This design was run with modified .lib files in place of the original ASAP7 PDK's. Gate delays, capacitances and power were changed (see the excerpt below), so these are not the results of the original ASAP7. The PDK's .lef, .gds and wire RC files are unchanged.

$ cat config.mk
export PLATFORM = asap7
export DESIGN_NAME = cap_sense_scanner
export DESIGN_NICKNAME = d
export VERILOG_FILES = /design/src/rtl/cap_sense_pkg.sv /design/src/rtl/cap_sense_channel.sv /design/src/rtl/cap_sense_scanner.sv
export SDC_FILE = /design/constraint.sdc
export NUM_CORES = 1
export LEC_CHECK = 0
export ABC_CLOCK_PERIOD_IN_PS = 625
export CAP_MARGIN = 15
export CORE_ASPECT_RATIO = 1.4
export CORE_UTILIZATION = 62
export CORNER = TC
export CTS_CLUSTER_SIZE = 12
export DETAILED_ROUTE_END_ITERATION = 10
export DONT_BUFFER_PORTS = 1
export GPL_TIMING_DRIVEN = 1
export PLACE_DENSITY = 0.77
export SLEW_MARGIN = 10
export SYNTH_ARGS = -nofsm -noshare
export SYNTH_HDL_FRONTEND = slang
export SYNTH_HIERARCHICAL = 1
export SYNTH_MINIMUM_KEEP_SIZE = 0
export SYNTH_SLANG_ARGS = --single-unit
export TC_NLDM_LIB_FILES = /design/modified/asap7sc7p5t_AO_RVT_TT_nldm_211120.lib /design/modified/asap7sc7p5t_INVBUF_RVT_TT_nldm_220122.lib /design/modified/asap7sc7p5t_OA_RVT_TT_nldm_211120.lib /design/modified/asap7sc7p5t_SIMPLE_RVT_TT_nldm_211120.lib /design/modified/asap7sc7p5t_SEQ_RVT_TT_nldm_220123.lib
$ cat constraint.sdc
# times in ps, capacitances in fF
create_clock -name clock -period 625 [get_ports clock]
set_input_delay 0 -clock clock [delete_from_list [all_inputs] [get_ports clock]]
set_output_delay 0 -clock clock [all_outputs]
set_load 1 [all_outputs]
$ cat src/rtl/cap_sense_pkg.sv
// Shared constants, FSM encoding and parameter defaults for the capacitive
// touch scanner.
package cap_sense_pkg;

  localparam int unsigned NUM_SENSORS = 9;

  localparam int unsigned DefDischargeCycles = 1000;
  localparam int unsigned DefTimeoutCycles   = 4095;
  localparam int unsigned DefThreshold       = 200;
  localparam int unsigned DefDebounceScans   = 3;
  localparam int unsigned DefCntW            = 12;

  typedef enum logic [1:0] {
    StDischarge,
    StCharge,
    StEvaluate
  } state_e;

endpackage

$ cat src/rtl/cap_sense_channel.sv
// One pad: input synchronizer, charge-time capture, threshold, debounce and
// sticky hit flag.
module cap_sense_channel
  import cap_sense_pkg::*;
#(
  parameter int unsigned TIMEOUT_CYCLES = DefTimeoutCycles,
  parameter int unsigned THRESHOLD      = DefThreshold,
  parameter int unsigned DEBOUNCE_SCANS = DefDebounceScans,
  parameter int unsigned CNT_W          = DefCntW
) (
  input  logic             clk_i,
  input  logic             rst_i,
  input  logic             sens_i,
  input  logic             hit_clear_i,
  input  logic             discharge_i,
  input  logic             charge_i,
  input  logic             evaluate_i,
  input  logic             timeout_i,
  input  logic [CNT_W-1:0] charge_cnt_i,
  output logic             latched_o,
  output logic             stable_o,
  output logic             hit_pending_o
);

  localparam int unsigned DbW = $clog2(DEBOUNCE_SCANS + 1);

  logic             sync1_q, sens_s_q;
  logic             latched_q, latched_d;
  logic [CNT_W-1:0] count_q, count_d;
  logic [DbW-1:0]   db_q, db_d;
  logic [DbW-1:0]   db_inc;
  logic             stable_q, stable_d;
  logic             hit_q, hit_d;
  logic             latch_now;
  logic             raw;

  assign latch_now = charge_i & sens_s_q & ~latched_q;
  assign raw       = (count_q >= CNT_W'(THRESHOLD));
  // db_q never exceeds DEBOUNCE_SCANS-1, so the increment cannot overflow DbW.
  assign db_inc    = db_q + 1'b1;

  always_comb begin
    latched_d = latched_q;
    count_d   = count_q;
    db_d      = db_q;
    stable_d  = stable_q;

    if (discharge_i) begin
      latched_d = 1'b0;
    end else if (charge_i) begin
      if (latch_now) begin
        latched_d = 1'b1;
        count_d   = charge_cnt_i;
      end else if (timeout_i && !latched_q) begin
        count_d = CNT_W'(TIMEOUT_CYCLES);
      end
    end else if (evaluate_i) begin
      if (raw != stable_q) begin
        if (db_inc == DbW'(DEBOUNCE_SCANS)) begin
          stable_d = ~stable_q;
          db_d     = '0;
        end else begin
          db_d = db_inc;
        end
      end else begin
        db_d = '0;
      end
    end

    // A debounced rise beats a same-cycle clear.
    if (stable_d && !stable_q) begin
      hit_d = 1'b1;
    end else if (hit_clear_i) begin
      hit_d = 1'b0;
    end else begin
      hit_d = hit_q;
    end
  end

  always_ff @(posedge clk_i) begin
    if (rst_i) begin
      sync1_q   <= 1'b0;
      sens_s_q  <= 1'b0;
      latched_q <= 1'b0;
      count_q   <= '0;
      db_q      <= '0;
      stable_q  <= 1'b0;
      hit_q     <= 1'b0;
    end else begin
      sync1_q   <= sens_i;
      sens_s_q  <= sync1_q;
      latched_q <= latched_d;
      count_q   <= count_d;
      db_q      <= db_d;
      stable_q  <= stable_d;
      hit_q     <= hit_d;
    end
  end

  // Includes a pad latching this cycle so the FSM can leave CHARGE immediately.
  assign latched_o     = latched_q | latch_now;
  assign stable_o      = stable_q;
  assign hit_pending_o = hit_q;

endmodule

$ cat src/rtl/cap_sense_scanner.sv
// Scan sequencer: discharge / charge / evaluate FSM with shared counters,
// driving nine pad channels.
module cap_sense_scanner
  import cap_sense_pkg::*;
#(
  parameter int unsigned DISCHARGE_CYCLES = DefDischargeCycles,
  parameter int unsigned TIMEOUT_CYCLES   = DefTimeoutCycles,
  parameter int unsigned THRESHOLD        = DefThreshold,
  parameter int unsigned DEBOUNCE_SCANS   = DefDebounceScans,
  parameter int unsigned CNT_W            = DefCntW
) (
  input  logic                   clock,
  input  logic                   reset,
  input  logic [NUM_SENSORS-1:0] capacitive_sensors_in,
  input  logic [NUM_SENSORS-1:0] hit_clear,
  output logic                   capacitive_sensors_out,
  output logic [NUM_SENSORS-1:0] touch_stable,
  output logic [NUM_SENSORS-1:0] hit_pending,
  output logic                   scan_done
);

  localparam int unsigned PhW = (DISCHARGE_CYCLES > 1) ? $clog2(DISCHARGE_CYCLES) : 1;

  state_e                 state_q, state_d;
  logic [PhW-1:0]         phase_q, phase_d;
  logic [CNT_W-1:0]       charge_cnt_q, charge_cnt_d;
  logic                   out_q, out_d;
  logic                   done_q, done_d;
  logic [NUM_SENSORS-1:0] latched;
  logic                   in_discharge, in_charge, in_evaluate;
  logic                   charge_timeout;

  assign in_discharge   = (state_q == StDischarge);
  assign in_charge      = (state_q == StCharge);
  assign in_evaluate    = (state_q == StEvaluate);
  assign charge_timeout = in_charge && (charge_cnt_q == CNT_W'(TIMEOUT_CYCLES - 1));

  always_comb begin
    state_d      = state_q;
    phase_d      = phase_q;
    charge_cnt_d = charge_cnt_q;

    unique case (state_q)
      StDischarge: begin
        if (phase_q == PhW'(DISCHARGE_CYCLES - 1)) begin
          phase_d = '0;
          state_d = StCharge;
        end else begin
          phase_d = phase_q + 1'b1;
        end
      end
      StCharge: begin
        // Leaving at TIMEOUT_CYCLES-1 keeps the counter from ever wrapping.
        if ((&latched) || charge_timeout) begin
          charge_cnt_d = '0;
          state_d      = StEvaluate;
        end else begin
          charge_cnt_d = charge_cnt_q + 1'b1;
        end
      end
      StEvaluate: state_d = StDischarge;
      default:    state_d = StDischarge;
    endcase

    out_d  = (state_d == StCharge);
    done_d = (state_d == StEvaluate);
  end

  always_ff @(posedge clock) begin
    if (reset) begin
      state_q      <= StDischarge;
      phase_q      <= '0;
      charge_cnt_q <= '0;
      out_q        <= 1'b0;
      done_q       <= 1'b0;
    end else begin
      state_q      <= state_d;
      phase_q      <= phase_d;
      charge_cnt_q <= charge_cnt_d;
      out_q        <= out_d;
      done_q       <= done_d;
    end
  end

  for (genvar g = 0; g < NUM_SENSORS; g++) begin : g_chan
    cap_sense_channel #(
      .TIMEOUT_CYCLES(TIMEOUT_CYCLES),
      .THRESHOLD     (THRESHOLD),
      .DEBOUNCE_SCANS(DEBOUNCE_SCANS),
      .CNT_W         (CNT_W)
    ) u_chan (
      .clk_i        (clock),
      .rst_i        (reset),
      .sens_i       (capacitive_sensors_in[g]),
      .hit_clear_i  (hit_clear[g]),
      .discharge_i  (in_discharge),
      .charge_i     (in_charge),
      .evaluate_i   (in_evaluate),
      .timeout_i    (charge_timeout),
      .charge_cnt_i (charge_cnt_q),
      .latched_o    (latched[g]),
      .stable_o     (touch_stable[g]),
      .hit_pending_o(hit_pending[g])
    );
  end

  assign capacitive_sensors_out = out_q;
  assign scan_done              = done_q;

endmodule

$ cat asap7_excerpts/config.mk
# Some lines of asap7/config.mk
# A value set with ?= is a default, which the design's own settings replace.
export DONT_USE_CELLS          = *x1p*_ASAP7* *xp*_ASAP7*
export DONT_USE_CELLS          += SDF* ICG*
export MIN_ROUTING_LAYER       ?= M2
export MIN_CLK_ROUTING_LAYER   ?= M4
export MAX_ROUTING_LAYER       ?= M7
$ cat asap7_excerpts/tech.lef
# Some lines of asap7/lef/asap7_tech_1x_201209.lef
LAYER M2
  TYPE ROUTING ;
  DIRECTION HORIZONTAL ;
  WIDTH 0.018 ;
  PITCH 0.045 0.036 ;
END M2
LAYER M3
  TYPE ROUTING ;
  DIRECTION VERTICAL ;
  PITCH 0.036 ;
  WIDTH 0.018 ;
END M3
LAYER M4
  TYPE ROUTING ;
  DIRECTION HORIZONTAL ;
  PITCH 0.048 ;
  WIDTH 0.024 ;
END M4
LAYER M5
  TYPE ROUTING ;
  DIRECTION VERTICAL ;
  PITCH 0.048 ;
  WIDTH 0.024 ;
END M5
LAYER M6
  TYPE ROUTING ;
  DIRECTION HORIZONTAL ;
  PITCH 0.064 ;
  WIDTH 0.032 ;
END M6
LAYER M7
  TYPE ROUTING ;
  DIRECTION VERTICAL ;
  PITCH 0.064 ;
  WIDTH 0.032 ;
  TYPE ROUTING ;
  DIRECTION VERTICAL ;
END M7
# Some lines of asap7/lef/asap7sc7p5t_28_R_1x_220121a.lef
SITE asap7sc7p5t
  CLASS CORE ;
  SIZE 0.054 BY 0.270 ;
END asap7sc7p5t
$ cat asap7_excerpts/setRC.tcl
# Some lines of asap7/setRC.tcl
# Resistance in kohm and capacitance in fF, per um of wire. Final timing uses extracted values instead.
set_layer_rc -layer M2 -resistance 4.62311E-02 -capacitance 1.84542E-01
set_layer_rc -layer M3 -resistance 3.63251E-02 -capacitance 1.53955E-01
set_layer_rc -layer M4 -resistance 2.03083E-02 -capacitance 1.89434E-01
set_layer_rc -layer M5 -resistance 1.93005E-02 -capacitance 1.71593E-01
set_layer_rc -layer M6 -resistance 1.18619E-02 -capacitance 1.76146E-01
set_layer_rc -layer M7 -resistance 1.25311E-02 -capacitance 1.47030E-01
set_wire_rc -signal -resistance 3.23151E-02 -capacitance 1.73323E-01
set_wire_rc -clock -resistance 5.13971E-02 -capacitance 1.44549E-01
$ cat asap7_excerpts/modified/cells.lib
/* modified .lib (not the original values) */
/* Excerpt of the modified library that the flow read. Cells: for some kinds of gate, the type with
   the most total area after synthesis of run 1. It also covers part of the worst setup path after
   layout of run 1. Delay tables are given for some arcs of that path, cut to the rows and columns
   near its slews and loads. The other tables are samples, cut to their first index points. Units
   and nominal conditions, the same in each file, are given once. Other cells, attributes and tables
   are omitted. */
/* /design/modified/asap7sc7p5t_AO_RVT_TT_nldm_211120.lib (modified) */
library (asap7sc7p5t_AO_RVT_TT_nldm_211120) {
  delay_model : table_lookup;
  capacitive_load_unit (1,ff);
  leakage_power_unit : "1pW";
  time_unit : "1ps";
  voltage_unit : "1V";
  nom_voltage : 0.7;
  lu_table_template (delay_template_7x7_x1) {
    variable_1 : input_net_transition;
    variable_2 : total_output_net_capacitance;
  }
  cell (AO211x2_ASAP7_75t_R) {
    area : 0.23328;
    leakage_power () {
      value : 116.414;
    }
    pin (Y) {
      direction : output;
      function : "(A1 * A2) + (B) + (C)";
    }
    pin (A1) {
      direction : input;
      capacitance : 1.12177;
    }
    pin (A2) {
      direction : input;
      capacitance : 1.05696;
    }
    pin (B) {
      direction : input;
      capacitance : 1.01697;
    }
    pin (C) {
      direction : input;
      capacitance : 1.06624;
    }
  }
  cell (AO21x1_ASAP7_75t_R) {
    area : 0.08748;
    pin (Y) {
      direction : output;
      function : "(A1 * A2) + (B)";
      timing () {
        related_pin : "A1";
        timing_sense : positive_unate;
        timing_type : combinational;
        cell_rise (delay_template_7x7_x1) {
          index_1 ("40, 80");
          index_2 ("5.76, 11.52");
          values ( \
            "64.6726, 97.908", \
            "71.5277, 105.042" \
          );
        }
      }
    }
    pin (A1) {
      direction : input;
      capacitance : 0.689471;
    }
    pin (A2) {
      direction : input;
      capacitance : 0.706825;
    }
    pin (B) {
      direction : input;
      capacitance : 0.707714;
    }
  }
}
/* /design/modified/asap7sc7p5t_INVBUF_RVT_TT_nldm_220122.lib (modified) */
library (asap7sc7p5t_INVBUF_RVT_TT_nldm_211120) {
  lu_table_template (delay_template_7x7_x1) {
    variable_1 : input_net_transition;
    variable_2 : total_output_net_capacitance;
  }
  cell (BUFx2_ASAP7_75t_R) {
    area : 0.0729;
    leakage_power () {
      value : 80.4913;
    }
    pin (Y) {
      direction : output;
      function : "A";
    }
    pin (A) {
      direction : input;
      capacitance : 0.635792;
    }
  }
  cell (BUFx6f_ASAP7_75t_R) {
    area : 0.1458;
    pin (Y) {
      direction : output;
      function : "A";
      timing () {
        related_pin : "A";
        timing_sense : positive_unate;
        timing_type : combinational;
        cell_fall (delay_template_7x7_x1) {
          index_1 ("80, 160");
          index_2 ("11.52, 23.04, 46.08");
          values ( \
            "35.005, 40.7615, 51.4466", \
            "44.9004, 50.9177, 61.6651" \
          );
        }
      }
    }
    pin (A) {
      direction : input;
      capacitance : 1.43142;
    }
  }
  cell (INVx1_ASAP7_75t_R) {
    area : 0.04374;
    leakage_power () {
      value : 27.6258;
    }
    pin (Y) {
      direction : output;
      function : "!A";
    }
    pin (A) {
      direction : input;
      capacitance : 0.898896;
    }
  }
  cell (INVx2_ASAP7_75t_R) {
    area : 0.05832;
    pin (Y) {
      direction : output;
      function : "!A";
      timing () {
        related_pin : "A";
        timing_sense : negative_unate;
        timing_type : combinational;
        cell_fall (delay_template_7x7_x1) {
          index_1 ("20, 40, 80, 160");
          index_2 ("11.52, 23.04");
          values ( \
            "35.9321, 60.4463", \
            "45.5397, 69.944", \
            "61.2687, 88.9525", \
            "82.2512, 120.14" \
          );
        }
      }
    }
    pin (A) {
      direction : input;
      capacitance : 1.72957;
    }
  }
}
/* /design/modified/asap7sc7p5t_OA_RVT_TT_nldm_211120.lib (modified) */
library (asap7sc7p5t_OA_RVT_TT_nldm_211120) {
  lu_table_template (delay_template_7x7_x1) {
    variable_1 : input_net_transition;
    variable_2 : total_output_net_capacitance;
  }
  power_lut_template (power_template_7x7_x1) {
    variable_1 : input_transition_time;
    variable_2 : total_output_net_capacitance;
  }
  cell (OA211x2_ASAP7_75t_R) {
    area : 0.11664;
    leakage_power () {
      value : 68.1318;
    }
    pin (Y) {
      direction : output;
      function : "(A1 * B * C) + (A2 * B * C)";
      internal_power () {
        related_pin : "C";
        when : "(!A1 * A2 * B)";
        rise_power (power_template_7x7_x1) {
          index_1 ("5, 10");
          index_2 ("1.44, 2.88, 5.76");
          values ( \
            "0.24266, 0.250631, 0.260814", \
            "0.240118, 0.248268, 0.259152" \
          );
        }
      }
    }
    pin (A1) {
      direction : input;
      capacitance : 0.492973;
    }
    pin (A2) {
      direction : input;
      capacitance : 0.522077;
    }
    pin (B) {
      direction : input;
      capacitance : 0.39775;
    }
    pin (C) {
      direction : input;
      capacitance : 0.408499;
    }
  }
  cell (OAI21x1_ASAP7_75t_R) {
    area : 0.11664;
    pin (Y) {
      direction : output;
      function : "(!A1 * !A2) + (!B)";
      timing () {
        related_pin : "A2";
        timing_sense : negative_unate;
        timing_type : combinational;
        cell_fall (delay_template_7x7_x1) {
          index_1 ("20, 40, 80");
          index_2 ("1.44, 2.88");
          values ( \
            "15.5228, 20.5303", \
            "19.4763, 25.2718", \
            "25.011, 32.2964" \
          );
        }
      }
    }
    pin (A1) {
      direction : input;
      capacitance : 1.12352;
    }
    pin (A2) {
      direction : input;
      capacitance : 0.962022;
    }
    pin (B) {
      direction : input;
      capacitance : 1.2632;
    }
  }
}
/* /design/modified/asap7sc7p5t_SIMPLE_RVT_TT_nldm_211120.lib (modified) */
library (asap7sc7p5t_SIMPLE_RVT_TT_nldm_211120) {
  lu_table_template (delay_template_7x7_x1) {
    variable_1 : input_net_transition;
    variable_2 : total_output_net_capacitance;
  }
  power_lut_template (power_template_7x7_x1) {
    variable_1 : input_transition_time;
    variable_2 : total_output_net_capacitance;
  }
  cell (AND2x2_ASAP7_75t_R) {
    area : 0.08748;
    pin (Y) {
      direction : output;
      function : "(A * B)";
      timing () {
        related_pin : "B";
        timing_sense : positive_unate;
        timing_type : combinational;
        cell_fall (delay_template_7x7_x1) {
          index_1 ("20, 40");
          index_2 ("1.44, 2.88");
          values ( \
            "24.8599, 28.0132", \
            "31.4493, 34.7119" \
          );
        }
      }
    }
    pin (A) {
      direction : input;
      capacitance : 0.68149;
    }
    pin (B) {
      direction : input;
      capacitance : 0.742114;
    }
  }
  cell (AND3x1_ASAP7_75t_R) {
    area : 0.08748;
    leakage_power () {
      value : 94.7144;
    }
    pin (Y) {
      direction : output;
      function : "(A * B * C)";
    }
    pin (A) {
      direction : input;
      capacitance : 0.831555;
    }
    pin (B) {
      direction : input;
      capacitance : 0.779751;
    }
    pin (C) {
      direction : input;
      capacitance : 0.778729;
    }
  }
  cell (NAND2x1_ASAP7_75t_R) {
    area : 0.08748;
    leakage_power () {
      value : 59.3031;
    }
    pin (Y) {
      direction : output;
      function : "(!A) + (!B)";
      timing () {
        related_pin : "B";
        timing_sense : negative_unate;
        timing_type : combinational;
        cell_rise (delay_template_7x7_x1) {
          index_1 ("20, 40");
          index_2 ("2.88, 5.76");
          values ( \
            "18.3477, 27.6618", \
            "24.2078, 33.8711" \
          );
        }
      }
      internal_power () {
        related_pin : "B";
        rise_power (power_template_7x7_x1) {
          index_1 ("5, 10");
          index_2 ("0.72, 1.44, 2.88");
          values ( \
            "0.259819, 0.270155, 0.278526", \
            "0.249598, 0.257695, 0.267062" \
          );
        }
      }
    }
    pin (A) {
      direction : input;
      capacitance : 0.940674;
    }
    pin (B) {
      direction : input;
      capacitance : 0.940814;
    }
  }
  cell (NOR2x1_ASAP7_75t_R) {
    area : 0.08748;
    leakage_power () {
      value : 34.4664;
    }
    pin (Y) {
      direction : output;
      function : "(!A * !B)";
      timing () {
        related_pin : "A";
        timing_sense : negative_unate;
        timing_type : combinational;
        cell_rise (delay_template_7x7_x1) {
          index_1 ("5, 10");
          index_2 ("0.72, 1.44, 2.88");
          values ( \
            "11.5852, 15.0874, 21.9867", \
            "13.4621, 16.9919, 23.9271" \
          );
        }
      }
    }
    pin (A) {
      direction : input;
      capacitance : 0.941278;
    }
    pin (B) {
      direction : input;
      capacitance : 0.956149;
    }
  }
  cell (OR3x1_ASAP7_75t_R) {
    area : 0.08748;
    leakage_power () {
      value : 74.0899;
    }
    pin (Y) {
      direction : output;
      function : "(A) + (B) + (C)";
      timing () {
        related_pin : "A";
        timing_sense : positive_unate;
        timing_type : combinational;
        cell_rise (delay_template_7x7_x1) {
          index_1 ("5, 10");
          index_2 ("0.72, 1.44");
          values ( \
            "10.9099, 13.4193", \
            "12.2839, 14.7886" \
          );
        }
      }
    }
    pin (A) {
      direction : input;
      capacitance : 0.585594;
    }
    pin (B) {
      direction : input;
      capacitance : 0.547531;
    }
    pin (C) {
      direction : input;
      capacitance : 0.547815;
    }
  }
  cell (XNOR2x1_ASAP7_75t_R) {
    area : 0.17496;
    leakage_power () {
      value : 141.732;
    }
    pin (Y) {
      direction : output;
      function : "(A * B) + (!A * !B)";
      timing () {
        related_pin : "A";
        timing_sense : positive_unate;
        timing_type : combinational;
        when : "B";
        cell_rise (delay_template_7x7_x1) {
          index_1 ("5, 10, 20");
          index_2 ("0.72, 1.44, 2.88");
          values ( \
            "21.9193, 24.3903, 28.3332", \
            "23.5518, 25.9141, 29.9476", \
            "27.1116, 29.4621, 33.5429" \
          );
        }
      }
    }
    pin (A) {
      direction : input;
      capacitance : 2.12738;
    }
    pin (B) {
      direction : input;
      capacitance : 2.12289;
    }
  }
}
/* /design/modified/asap7sc7p5t_SEQ_RVT_TT_nldm_220123.lib (modified) */
library (asap7sc7p5t_SEQ_RVT_TT_nldm_220123) {
  lu_table_template (delay_template_7x7) {
    variable_1 : input_net_transition;
    variable_2 : total_output_net_capacitance;
  }
  power_lut_template (passive_power_template_7x1) {
    variable_1 : input_transition_time;
  }
  cell (DFFHQNx1_ASAP7_75t_R) {
    area : 0.2916;
    leakage_power () {
      value : 160.816;
    }
    pin (QN) {
      direction : output;
      function : "IQN";
      timing () {
        related_pin : "CLK";
        timing_sense : non_unate;
        timing_type : rising_edge;
        cell_rise (delay_template_7x7) {
          index_1 ("10, 20");
          index_2 ("2.88, 5.76, 11.52, 23.04");
          values ( \
            "64.4992, 78.4703, 103.287, 151.217", \
            "67.9209, 81.8932, 106.709, 154.644" \
          );
        }
      }
    }
    pin (CLK) {
      direction : input;
      capacitance : 0.498473;
      internal_power () {
        when : "(!D * !QN)";
        fall_power (passive_power_template_7x1) {
          index_1 ("5, 10, 20");
          values ( \
            "0.625482, 0.621741, 0.615312" \
          );
        }
      }
    }
    pin (D) {
      direction : input;
      capacitance : 0.586763;
    }
    ff (IQN,IQNN) {
      clocked_on : "CLK";
      next_state : "!D";
    }
  }
}
Results with the modified .lib:
# Use of the excerpt's cells after synthesis of run 1
# synth_cell_usage
cell_type,count,total_area_um2
DFFHQNx1,168,48.989
OA211x2,90,10.498
NAND2x1,105,9.185
AND3x1,58,5.074
INVx1,106,4.636
OR3x1,33,2.887
AO211x2,11,2.566
NOR2x1,26,2.274
OAI21x1,18,2.100
XNOR2x1,9,1.575
AND2x2,13,1.137
BUFx2,12,0.875
AO21x1,4,0.350
BUFx6f,1,0.146
INVx2,1,0.058
other types (16),129,14.216
total,784,106.565

# Worst setup path after layout of run 1, arc by arc
# Loads are pin plus wire capacitance. Wire resistance can move a delay away from a plain table lookup.
# layout_path_start
path_kind,register -> register
launch_clk_at_ps,73.7
# layout_path_arcs
cell_type,arc,edge_in_out,wire_delay_in_ps,input_transition_ps,fanout,output_load_fF,arc_delay_ps,out_arrival_ps
DFFHQNx1,CLK to QN,rise to rise,0.0,14.2,7,7.72,88.1,161.8
INVx4,A to Y,rise to fall,0.6,83.8,3,3.59,23.9,186.2
NAND2x1,B to Y,fall to rise,0.4,29.6,4,4.43,26.0,212.7
INVx2,A to Y,rise to fall,0.5,41.5,16,16.44,54.3,267.5
BUFx6f,A to Y,fall to fall,3.0,86.4,24,21.01,38.4,308.9
INVx1,A to Y,fall to rise,4.2,31.2,3,2.78,32.2,345.3
OAI21x1,A2 to Y,rise to fall,0.1,41.0,2,1.89,21.4,366.8
AND2x2,B to Y,fall to fall,0.1,28.2,1,1.82,28.3,395.2
NAND3x1,A to Y,fall to rise,0.3,11.9,6,5.42,24.8,420.3
AO21x1,A1 to Y,rise to rise,1.3,49.9,9,8.95,83.9,505.5
AND4x1,B to Y,rise to rise,1.8,125.6,1,0.92,49.4,556.7
# layout_path_end
arrival_time_ps,556.8
required_time_ps,683.8
setup_slack_ps,127.0

Results with the modified .lib:
==> results of run 1 <==
## through the flow
stage          utilization  cell area [um^2]  hold slack (ps)
2_1_floorplan            -             106.6           -3.471
5_1_grt             0.7198             122.0            1.058
4_1_cts             0.7198             122.0           0.6757
6_report            0.7198             122.0            3.187
3_5_place_dp        0.6427             109.0            2.770
3_3_place_gp        0.6427             109.0            2.544
## repair_timing
item / CTS / global route
endpoints found under the hold margin: 59 / 0
hold buffers: 101 / 0
setup buffers: 0 / 0
## tightest hold or removal path, cell delays in order
cell     delay (ps)
BUFx2            11
BUFx2            13
BUFx2            13
OR2x2            13
BUFx2            14
AOI21x1          12
BUFx2            16
## layout by cell type, fill, tap and decap left out
cell	count
INVx2	5
INVx1	104
BUFx6f	1
AND4x1	17
INVx4	6
OA211x2	90
OR5x1	15
BUFx2	101
XOR2x2	1
NAND2x1	105
OR2x2	23
NOR2x1	26
AND5x1	1
DFFHQNx1	168
AOI21x1	9
OA21x2	12
BUFx24	2
XNOR2x2	4
OR3x1	33
AND2x2	13
BUFx10	19
AO32x2	18
AO211x2	11
BUFx4	1
INVx5	3
XNOR2x1	9
AO21x1	4
INVx6	9
AND4x2	1
OAI21x1	18
NAND3x1	1
OR4x1	14
AO32x1	2
AND3x1	58
## worst max path at each step
stage / start / end / slack, ps
finish: state_q[0]$_SDFF_PP0_ / charge_cnt_q[10]$_SDFFE_PP0P_ / 127
global route: state_q[0]$_SDFF_PP0_ / charge_cnt_q[10]$_SDFFE_PP0P_ / 116
CTS: state_q[0]$_SDFF_PP0_ / charge_cnt_q[10]$_SDFFE_PP0P_ / 137
detailed placement: state_q[0]$_SDFF_PP0_ / charge_cnt_q[10]$_SDFFE_PP0P_ / 136
global placement: state_q[0]$_SDFF_PP0_ / charge_cnt_q[10]$_SDFFE_PP0P_ / 148
floorplan: state_q[0]$_SDFF_PP0_ / state_q[1]$_SDFF_PP0_ / 89
## layout make-up
type | count | area (um^2)
Sequential cell | 168 | 48.99
Timing Repair Buffer | 102 | 7.509
Clock inverter | 10 | 0.8602
Fill cell | 808 | 47.50
Multi-Input combinational cell | 485 | 50.64
Inverter | 117 | 5.861
Clock buffer | 22 | 4.855
Tap cell | 114 | 3.324
## per-layer routing
metal	GRT usage	vias to the layer above	wire length [um]
M7	0	-	0
M6	0	0	0
M5	0.03457	0	67
M4	0.02923	67	166
M3	0.2608	413	1157
M2	0.2379	3995	739
M1	-	2942	-
## cell families (layout without fill, tap and decap cells)
group           after synthesis  in the layout  synth area share
simple gates                307            307            0.2616
flops                       168            168            0.4597
xor+xnor                     14             14           0.02230
compound gates              164            164            0.1913
buf+inv                     131            251           0.06513
## cell usage after synthesis (2+ instances only)
cell	n	area, um^2
NOR2x1	26	2.274
XNOR2x1	9	1.575
AO32x1	2	0.2333
NAND2x1	105	9.185
OR5x1	15	1.750
OR3x1	33	2.887
AND4x1	17	1.735
OAI21x1	18	2.100
OA211x2	90	10.50
OA21x2	12	1.225
AO211x2	11	2.566
INVx6	9	1.050
OR4x1	14	1.429
AO21x1	4	0.3499
AND2x2	13	1.137
AOI21x1	9	1.050
INVx1	106	4.636
BUFx2	12	0.8748
OR2x2	23	2.012
AND3x1	58	5.074
AO32x2	18	2.362
DFFHQNx1	168	48.99
XNOR2x2	4	0.6415
## power breakdown
group          internal (mW)  switching [mW]
Sequential             0.352         0.00304
Clock                  0.136           0.141
Combinational        0.00925          0.0137
## sequential cells by signal (all words and copies together), names as in the netlist
register,count
phase_q,10
g_chan.u_chan/count_q,81
g_chan.u_chan/latched_q,9
charge_cnt_q,12
g_chan.u_chan/stable_o,9
g_chan.u_chan/hit_pending_o,9
g_chan.u_chan/sync1_q,9
state_q,2
g_chan.u_chan/db_q,18
g_chan.u_chan/sens_s_q,9
==> results.json, run 1 <==
{
  "status": "complete, no violations",
  "hpwlAfterDp_mm": 1.315,
  "ir_worst_vdd_mv": 2.978,
  "power.density_nw_per_um2": 5366,
  "drt-vias-per-instance": 7.286,
  "synth_nets": 804,
  "drc": 0,
  "fin_crit_sh": 0.7968,
  "fin_crit_ps": 498.0,
  "cts_tree": "built",
  "synthArstFlopShare": 0,
  "path_max_fanout": 24,
  "grt_use_total": 0.1163,
  "cts.path.max_buffers": 2,
  "min-delay-start": "hit_clear[5]",
  "fin_worst_skew_ps": 5.835,
  "clock_latency_ps": 75,
  "syn_area_per_cell_um2": 0.1359,
  "hold_viol": 0,
  "r2r_cells": 10,
  "fmax_mhz": 2008,
  "critPathKind": "reg -> reg",
  "grt_setup_unrepaired": "false",
  "crit_cells": 10,
  "clock-root-buffer": "BUFx4",
  "critPathMaxStageDelay_ps": 88,
  "cts_resized": 0,
  "ys_seq_area_frac": 0.4597,
  "rrSetupSlack_ps": 127,
  "grt_pass1_vias": 7297,
  "setup_violations": 0,
  "drt_iter0_markers": 144,
  "n_antenna_cell": 0,
  "detail_route.wl_per_cell_um": 2.093,
  "hold_end": "g_chan[5].u_chan/hit_pending_o$_SDFFE_PP0P_",
  "maxCapViolCount": 0,
  "critPathRequiredTime_ps": 684,
  "slew_viol_final": 0,
  "routabilityCongestion": 0.5415,
  "pre_cts_ws_ps": 135.9,
  "area_growth_pct": 14.52,
  "fin_cells": 1018,
  "synthCells": 784,
  "crit_chain": "INVx4 -> NAND2x1 -> INVx2 -> BUFx6f -> INVx1 -> OAI21x1 -> AND2x2 -> NAND3x1 -> AO21x1 -> AND4x1",
  "clock_sinks": 168,
  "ys_types": 31,
  "p_leak_nw": 76.74,
  "firstDrtPassIters": 4,
  "worst_slew_pin_slew_ps": 254.4,
  "portBuffers": 0,
  "cp_slowest_cell": "DFFHQNx1",
  "drive_above_1_share": 0.3540,
  "numCtsBuffers": 17,
  "regToRegEndpoint": "charge_cnt_q[10]$_SDFFE_PP0P_",
  "std_cell_rows": 57,
  "critical-path-top-delay-family": "buffers and inverters",
  "grt_max_degree": 46,
  "synth.cell_area_um2": 106.6,
  "ys_warn_count": 41,
  "crit_path_start_kind": "flip-flop",
  "fp.dieH_um": 17.51,
  "place_inst": 885,
  "design.die.area_um2": 229.1,
  "critPathCaptureType": "flip-flop",
  "finalWirelength_mm": 2.131,
  "cp.arrival_ps": 557,
  "drtAntennaViolNets": 0,
  "die_x_um": 13.08,
  "io_pins": 40,
  "path_buf_inv": 4,
  "fin_ws_ps": 127.0,
  "finalSetupTns_ps": 0,
  "num_vias": 7417,
  "final_nets": 911,
  "yosys_most_used_dff": "DFFHQNx1",
  "path_clk_slew_ps": 15,
  "start_util": 0.6286,
  "grt.overflow.total": 0,
  "hold_depth": 7,
  "ys_ff_latch": 168,
  "max_slew_margin": 0.2050,
  "cts-htree-levels": 4,
  "grt_pass1_wl_mm": 3.404,
  "min_path_type": "in -> reg",
  "power.total_mw": 0.6548,
  "worstReg2RegStart": "state_q[0]$_SDFF_PP0_",
  "core_um2": 169.5
}
(Power assumes the default switching activity.)
==> run 2: changes to the inputs <==
Settings changed: ABC_CLOCK_PERIOD_IN_PS 625 to 430, CORE_UTILIZATION 62 to 56, PLACE_DENSITY 0.77 to 0.74.
Clock period 625 ps to 430 ps, I/O delays scaled along.
Results with the modified .lib:
==> results.json, run 2 (synthesis results as in run 1) <==
{
  "fmax_mhz": 2464,
  "final_common_cell": "DFFHQNx1",
  "design.die.area_um2": 250.2,
  "p_leak_nw": 77.03,
  "clock-root-buffer": "BUFx4",
  "hpwlAfterDp_mm": 1.332,
  "slew_viol_final": 0,
  "cts.path.max_buffers": 2,
  "cts_tree": "built",
  "mostFrequentLayoutCells": "168 x DFFHQNx1, 105 x NAND2x1, 104 x INVx1",
  "n_antenna_cell": 0,
  "drive_above_1_share": 0.3582,
  "critPathKind": "reg -> reg",
  "cts-htree-levels": 4,
  "num_vias": 7371,
  "core_um2": 188.1,
  "grt_use_total": 0.1051,
  "fin_hold_ws_ps": 4.821,
  "grt_setup_unrepaired": "false",
  "crit_path_start_kind": "flip-flop",
  "cp.arrival_ps": 470,
  "critPathMaxStageDelay_ps": 71,
  "cts_setup_buffers": 0,
  "std_cell_rows": 60,
  "cts_resized": 0,
  "critPathRequiredTime_ps": 494,
  "finalWirelength_mm": 2.068,
  "area_growth_pct": 14.57,
  "max_slew_margin": 0.3216,
  "pre_cts_ws_ps": 31.63,
  "detail_route.wl_per_cell_um": 2.008,
  "setup_violations": 0,
  "numCtsBuffers": 17,
  "reg.largest.list": "g_chan.u_chan/count_q (81), g_chan.u_chan/db_q (18), charge_cnt_q (12)",
  "largest_register_ffs": 81,
  "status": "complete, no violations",
  "die_x_um": 13.66,
  "grt_max_degree": 46,
  "ir_worst_vdd_mv": 2.603,
  "maxCapViolCount": 0,
  "clock_sinks": 168,
  "fin_worst_skew_ps": 5.234,
  "grt_pass1_wl_mm": 3.383,
  "final_nets": 920,
  "path_clk_slew_ps": 14,
  "drc": 0,
  "crit_chain": "INVx4 -> NAND2x1 -> INVx3 -> BUFx6f -> INVx1 -> OAI21x1 -> AND4x1 -> NAND3x1 -> AO32x1 -> AO32x1",
  "drtAntennaViolNets": 0,
  "routabilityCongestion": 0.5451,
  "path_max_fanout": 39,
  "hold_viol": 0,
  "grt.overflow.total": 0,
  "firstDrtPassIters": 4,
  "fin_cells": 1030,
  "critPathCaptureType": "flip-flop",
  "fp.dieH_um": 18.32,
  "fin_ws_ps": 24.17,
  "fin_crit_sh": 0.9438,
  "drt_iter0_markers": 225,
  "portBuffers": 0,
  "min_path_type": "in -> reg",
  "finalSetupTns_ps": 0,
  "io_pins": 40,
  "worst_slew_pin_slew_ps": 217.1,
  "path_common_cell": "AO32x1",
  "fin_crit_ps": 405.8,
  "drt-vias-per-instance": 7.156,
  "top_register": "g_chan.u_chan/count_q",
  "cp_slowest_cell": "DFFHQNx1",
  "power.density_nw_per_um2": 7307,
  "fillers": 959,
  "start_util": 0.5666,
  "grt_pass1_vias": 7226,
  "place_inst": 901,
  "power.total_mw": 0.8921,
  "clock_latency_ps": 74
}
[run 2: path summary, 6_finish.rpt]
check | from | to | slack, ps | cells past startpoint
worst max register to register | state_q[0]$_SDFF_PP0_ | charge_cnt_q[3]$_SDFFE_PP0P_ | 24 | 10
worst min-delay path | hit_clear[6] | g_chan[6].u_chan/hit_pending_o$_SDFFE_PP0P_ | 5 | 7
worst max-delay path | state_q[0]$_SDFF_PP0_ | charge_cnt_q[3]$_SDFFE_PP0P_ | 24 | 10
worst min register to register | g_chan[1].u_chan/sync1_q$_SDFF_PP0_ | g_chan[1].u_chan/sens_s_q$_SDFF_PP0_ | 50 | 1
[run 2: cell type report]
type                            count  area [um^2]  share of cell area
Clock buffer                       23        4.243             0.03475
Multi-Input combinational cell    485        50.64              0.4147
Tap cell                          120        3.499             0.02866
Timing Repair Buffer              111        8.427             0.06902
Sequential cell                   168        48.99              0.4012
Clock inverter                      6       0.4228            0.003463
Inverter                          117        5.876             0.04813
[run 2: power breakdown]
part | leakage, nW | switching [mW] | internal, mW | total, mW
registers | 25.8 | 0.00362 | 0.512 | 0.516
logic | 47.3 | 0.0208 | 0.0148 | 0.0357
clock network | 3.89 | 0.180 | 0.161 | 0.340
total | 77.0 | 0.204 | 0.688 | 0.892
[run 2: per-layer routing]
metal | track usage | vias to the layer above | routed length (um)
M1 | - | 2952 | -
M6 | 0 | 0 | 0
M4 | 0.02443 | 51 | 142
M5 | 0.02712 | 0 | 49
M7 | 0 | - | 0
M3 | 0.2371 | 347 | 1144
M2 | 0.2188 | 4021 | 733
[run 2: metrics by stage]
step                  util  instance area (um^2)
detailed placement  0.5856                 110.1
finish              0.6491                 122.1
global route        0.6491                 122.1
floorplan                -                 106.6
CTS                 0.6491                 122.1
global placement    0.5856                 110.1
[run 2: repair_timing]
action,in CTS,in global routing
endpoints found under the hold margin,71,0
hold buffers,100,0
setup endpoints to repair,0,0
[run 2: worst max-delay path: cells and delay by family, from the launching register on]
| family | cells | cell delay, ps |
|---|---|---|
| DFF | 1 | 71 |
| AOI/OAI and AO/OA | 3 | 127 |
| buffers and inverters | 4 | 105 |
| and+or+nand+nor | 3 | 83 |
==> run 3: changes to the inputs <==
Settings changed: SYNTH_HIERARCHICAL 1 to not set, SYNTH_MINIMUM_KEEP_SIZE 0 to not set.
Results with the modified .lib:
==> results.json, run 3 <==
{
  "area_growth_pct": 12.42,
  "clock_latency_ps": 74,
  "finalWirelength_mm": 1.808,
  "final_common_cell": "DFFHQNx1",
  "min_path_type": "in -> reg",
  "yosysMostFrequentCell": "DFFHQNx1",
  "fp.dieH_um": 18.18,
  "hpwlAfterDp_mm": 1.148,
  "grt.overflow.total": 0,
  "cts.path.max_buffers": 2,
  "design.die.area_um2": 246.5,
  "power.total_mw": 0.9260,
  "rrSetupSlack_ps": 29,
  "min-delay-start": "hit_clear[8]",
  "grt_setup_unrepaired": "false",
  "routabilityCongestion": 0.5611,
  "finalSetupTns_ps": 0,
  "top_register": "g_chan.u_chan.count_q",
  "fin_worst_skew_ps": 4.943,
  "grt_pass1_vias": 6210,
  "synthCells": 668,
  "mostFrequentLayoutCells": "168 x DFFHQNx1, 103 x BUFx2, 81 x AOI221x1",
  "worst_slew_pin_slew_ps": 157.9,
  "detail_route.wl_per_cell_um": 2.076,
  "path_clk_slew_ps": 15,
  "fmax_mhz": 2494,
  "cts-htree-levels": 4,
  "numCtsBuffers": 17,
  "io_pins": 40,
  "fin_crit_sh": 0.9326,
  "ys_types": 30,
  "fin_util": 0.6427,
  "die_x_um": 13.56,
  "power.density_nw_per_um2": 7863,
  "cp_slowest_cell": "DFFHQNx1",
  "p_leak_nw": 69.95,
  "num_vias": 6438,
  "grt_use_total": 0.09190,
  "critPathRequiredTime_ps": 486,
  "drt-vias-per-instance": 7.392,
  "clock-root-buffer": "BUFx4",
  "grt_pass1_wl_mm": 2.897,
  "reg.largest.list": "g_chan.u_chan.count_q (81), g_chan.u_chan.db_q (18), charge_cnt_q (12)",
  "fin_hold_ws_ps": 3.275,
  "critPathMaxStageDelay_ps": 113,
  "critPathCaptureType": "flip-flop",
  "hold_viol": 0,
  "start_util": 0.5717,
  "synth_common_cells": "168 x DFFHQNx1, 81 x AOI221x1, 60 x BUFx2, 47 x INVx1, 38 x OR3x1",
  "status": "complete, no violations",
  "worstReg2RegStart": "state_q[0]$_SDFF_PP0_",
  "r2r_cells": 5,
  "critPathLaunch": "state_q[0]$_SDFF_PP0_",
  "critPathKind": "reg -> reg",
  "largest_register_ffs": 81,
  "synth.cell_area_um2": 104.8,
  "synth_area_leader_cell": "DFFHQNx1",
  "synth_nets": 688,
  "ys_ff_latch": 168,
  "drt_iter0_markers": 118,
  "n_antenna_cell": 0,
  "drtAntennaViolNets": 0,
  "fillers": 796,
  "max_slew_margin": 0.5066,
  "std_cell_rows": 59,
  "yosys_most_used_dff": "DFFHQNx1",
  "maxCapViolCount": 0,
  "ys_seq_area_frac": 0.4676,
  "crit_chain": "INVx4 -> AND2x4 -> AND3x2 -> AOI21x1 -> AOI221x1",
  "cp.arrival_ps": 457,
  "drc": 0,
  "firstDrtPassIters": 3,
  "clock_sinks": 168,
  "synth_top_area_frac": 0.4676,
  "portBuffers": 0,
  "regToRegEndpoint": "g_chan[3].u_chan.count_q[8]$_SDFFE_PP0P_",
  "fin_area_um2": 117.8,
  "endpoint": "g_chan[3].u_chan.count_q[8]$_SDFFE_PP0P_",
  "synthTopCellsByArea": "DFFHQNx1 47%, AOI221x1 16%, BUFx2 4.2%",
  "hold_depth": 7,
  "ir_worst_vdd_mv": 2.741,
  "cts_tree": "built",
  "setup_violations": 0,
  "fin_crit_ps": 401.0,
  "path_max_fanout": 11,
  "cts_setup_buffers": 0,
  "drive_above_1_share": 0.3373,
  "grt_max_degree": 117,
  "hold_buffers": 102,
  "slew_viol_final": 0,
  "syn_area_per_cell_um2": 0.1568,
  "placed_area_um2": 104.2,
  "ys_warn_count": 1,
  "core_um2": 183.2,
  "final_nets": 760,
  "crit_path_start_kind": "flip-flop",
  "synthArstFlopShare": 0
}
run 3: cell types whose count changed after synthesis, sizes merged, moves of 18 or more:
| cell | change |
|---|---|
| INV | -68 |
| AO32 | -18 |
| BUF | +51 |
| AND3 | -29 |
| OA211 | -87 |
| AOI221 | +81 |
| NAND2 | -87 |
run 3: critical path, delay by kind of cell, from the launching register on:
family	cells	cell delay, ps
compound gates	2	155
flops	1	113
simple gates	2	78
buf+inv	1	34
run 3: kinds of logic (layout without fill, tap and decap cells):
logic type,Yosys count,after routing,share of synthesized area
AO/OA/AOI/OAI,164,164,0.2576
AND/OR/NAND/NOR,209,209,0.1851
flip-flops,168,168,0.4676
XOR/XNOR,13,13,0.01990
buffers and inverters,114,199,0.06973
run 3: worst min path at each step:
stage,slack (ps),to
global placement,6,g_chan[2].u_chan.sync1_q$_SDFF_PP0_
global route,0.8,g_chan[7].u_chan.hit_pending_o$_SDFFE_PP0P_
floorplan,6,g_chan[0].u_chan.sync1_q$_SDFF_PP0_
CTS,0.02,phase_q[1]$_SDFFE_PP0P_
detailed placement,6,g_chan[3].u_chan.sync1_q$_SDFF_PP0_
finish,3,g_chan[8].u_chan.hit_pending_o$_SDFFE_PP0P_
run 3: per-stage QoR:
stage	cells	setup WS [ps]
after detailed placement	734	38.60
after global routing	871	10.66
after floorplan	668	117.9
after global placement	734	54.75
final	871	29.00
after CTS	868	31.12
run 3: layer usage:
layer  GRT usage  wire, um  vias up
M1             -         -     2568
M2        0.1839       660     3570
M3        0.2049       969      253
M4       0.02361       120       47
M5       0.03271        58        0
M6             0         0        0
M7             0         0        -
run 3: power breakdown:
part / internal (mW) / switching [mW] / total (mW)
sequential: 0.510 / 0.00210 / 0.512
clock: 0.184 / 0.201 / 0.386
combinational: 0.0122 / 0.0165 / 0.0287
total: 0.706 / 0.220 / 0.926
run 3: cell type report:
cell class	instances	area (um^2)	area share
sequential	168	48.99	0.4160
clock inverter	12	0.9623	0.008171
clock buffer	20	4.447	0.03776
multi-input combinational	386	48.46	0.4115
tap	118	3.441	0.02922
timing repair buffer	118	9.258	0.07862
inverter	49	2.202	0.01870
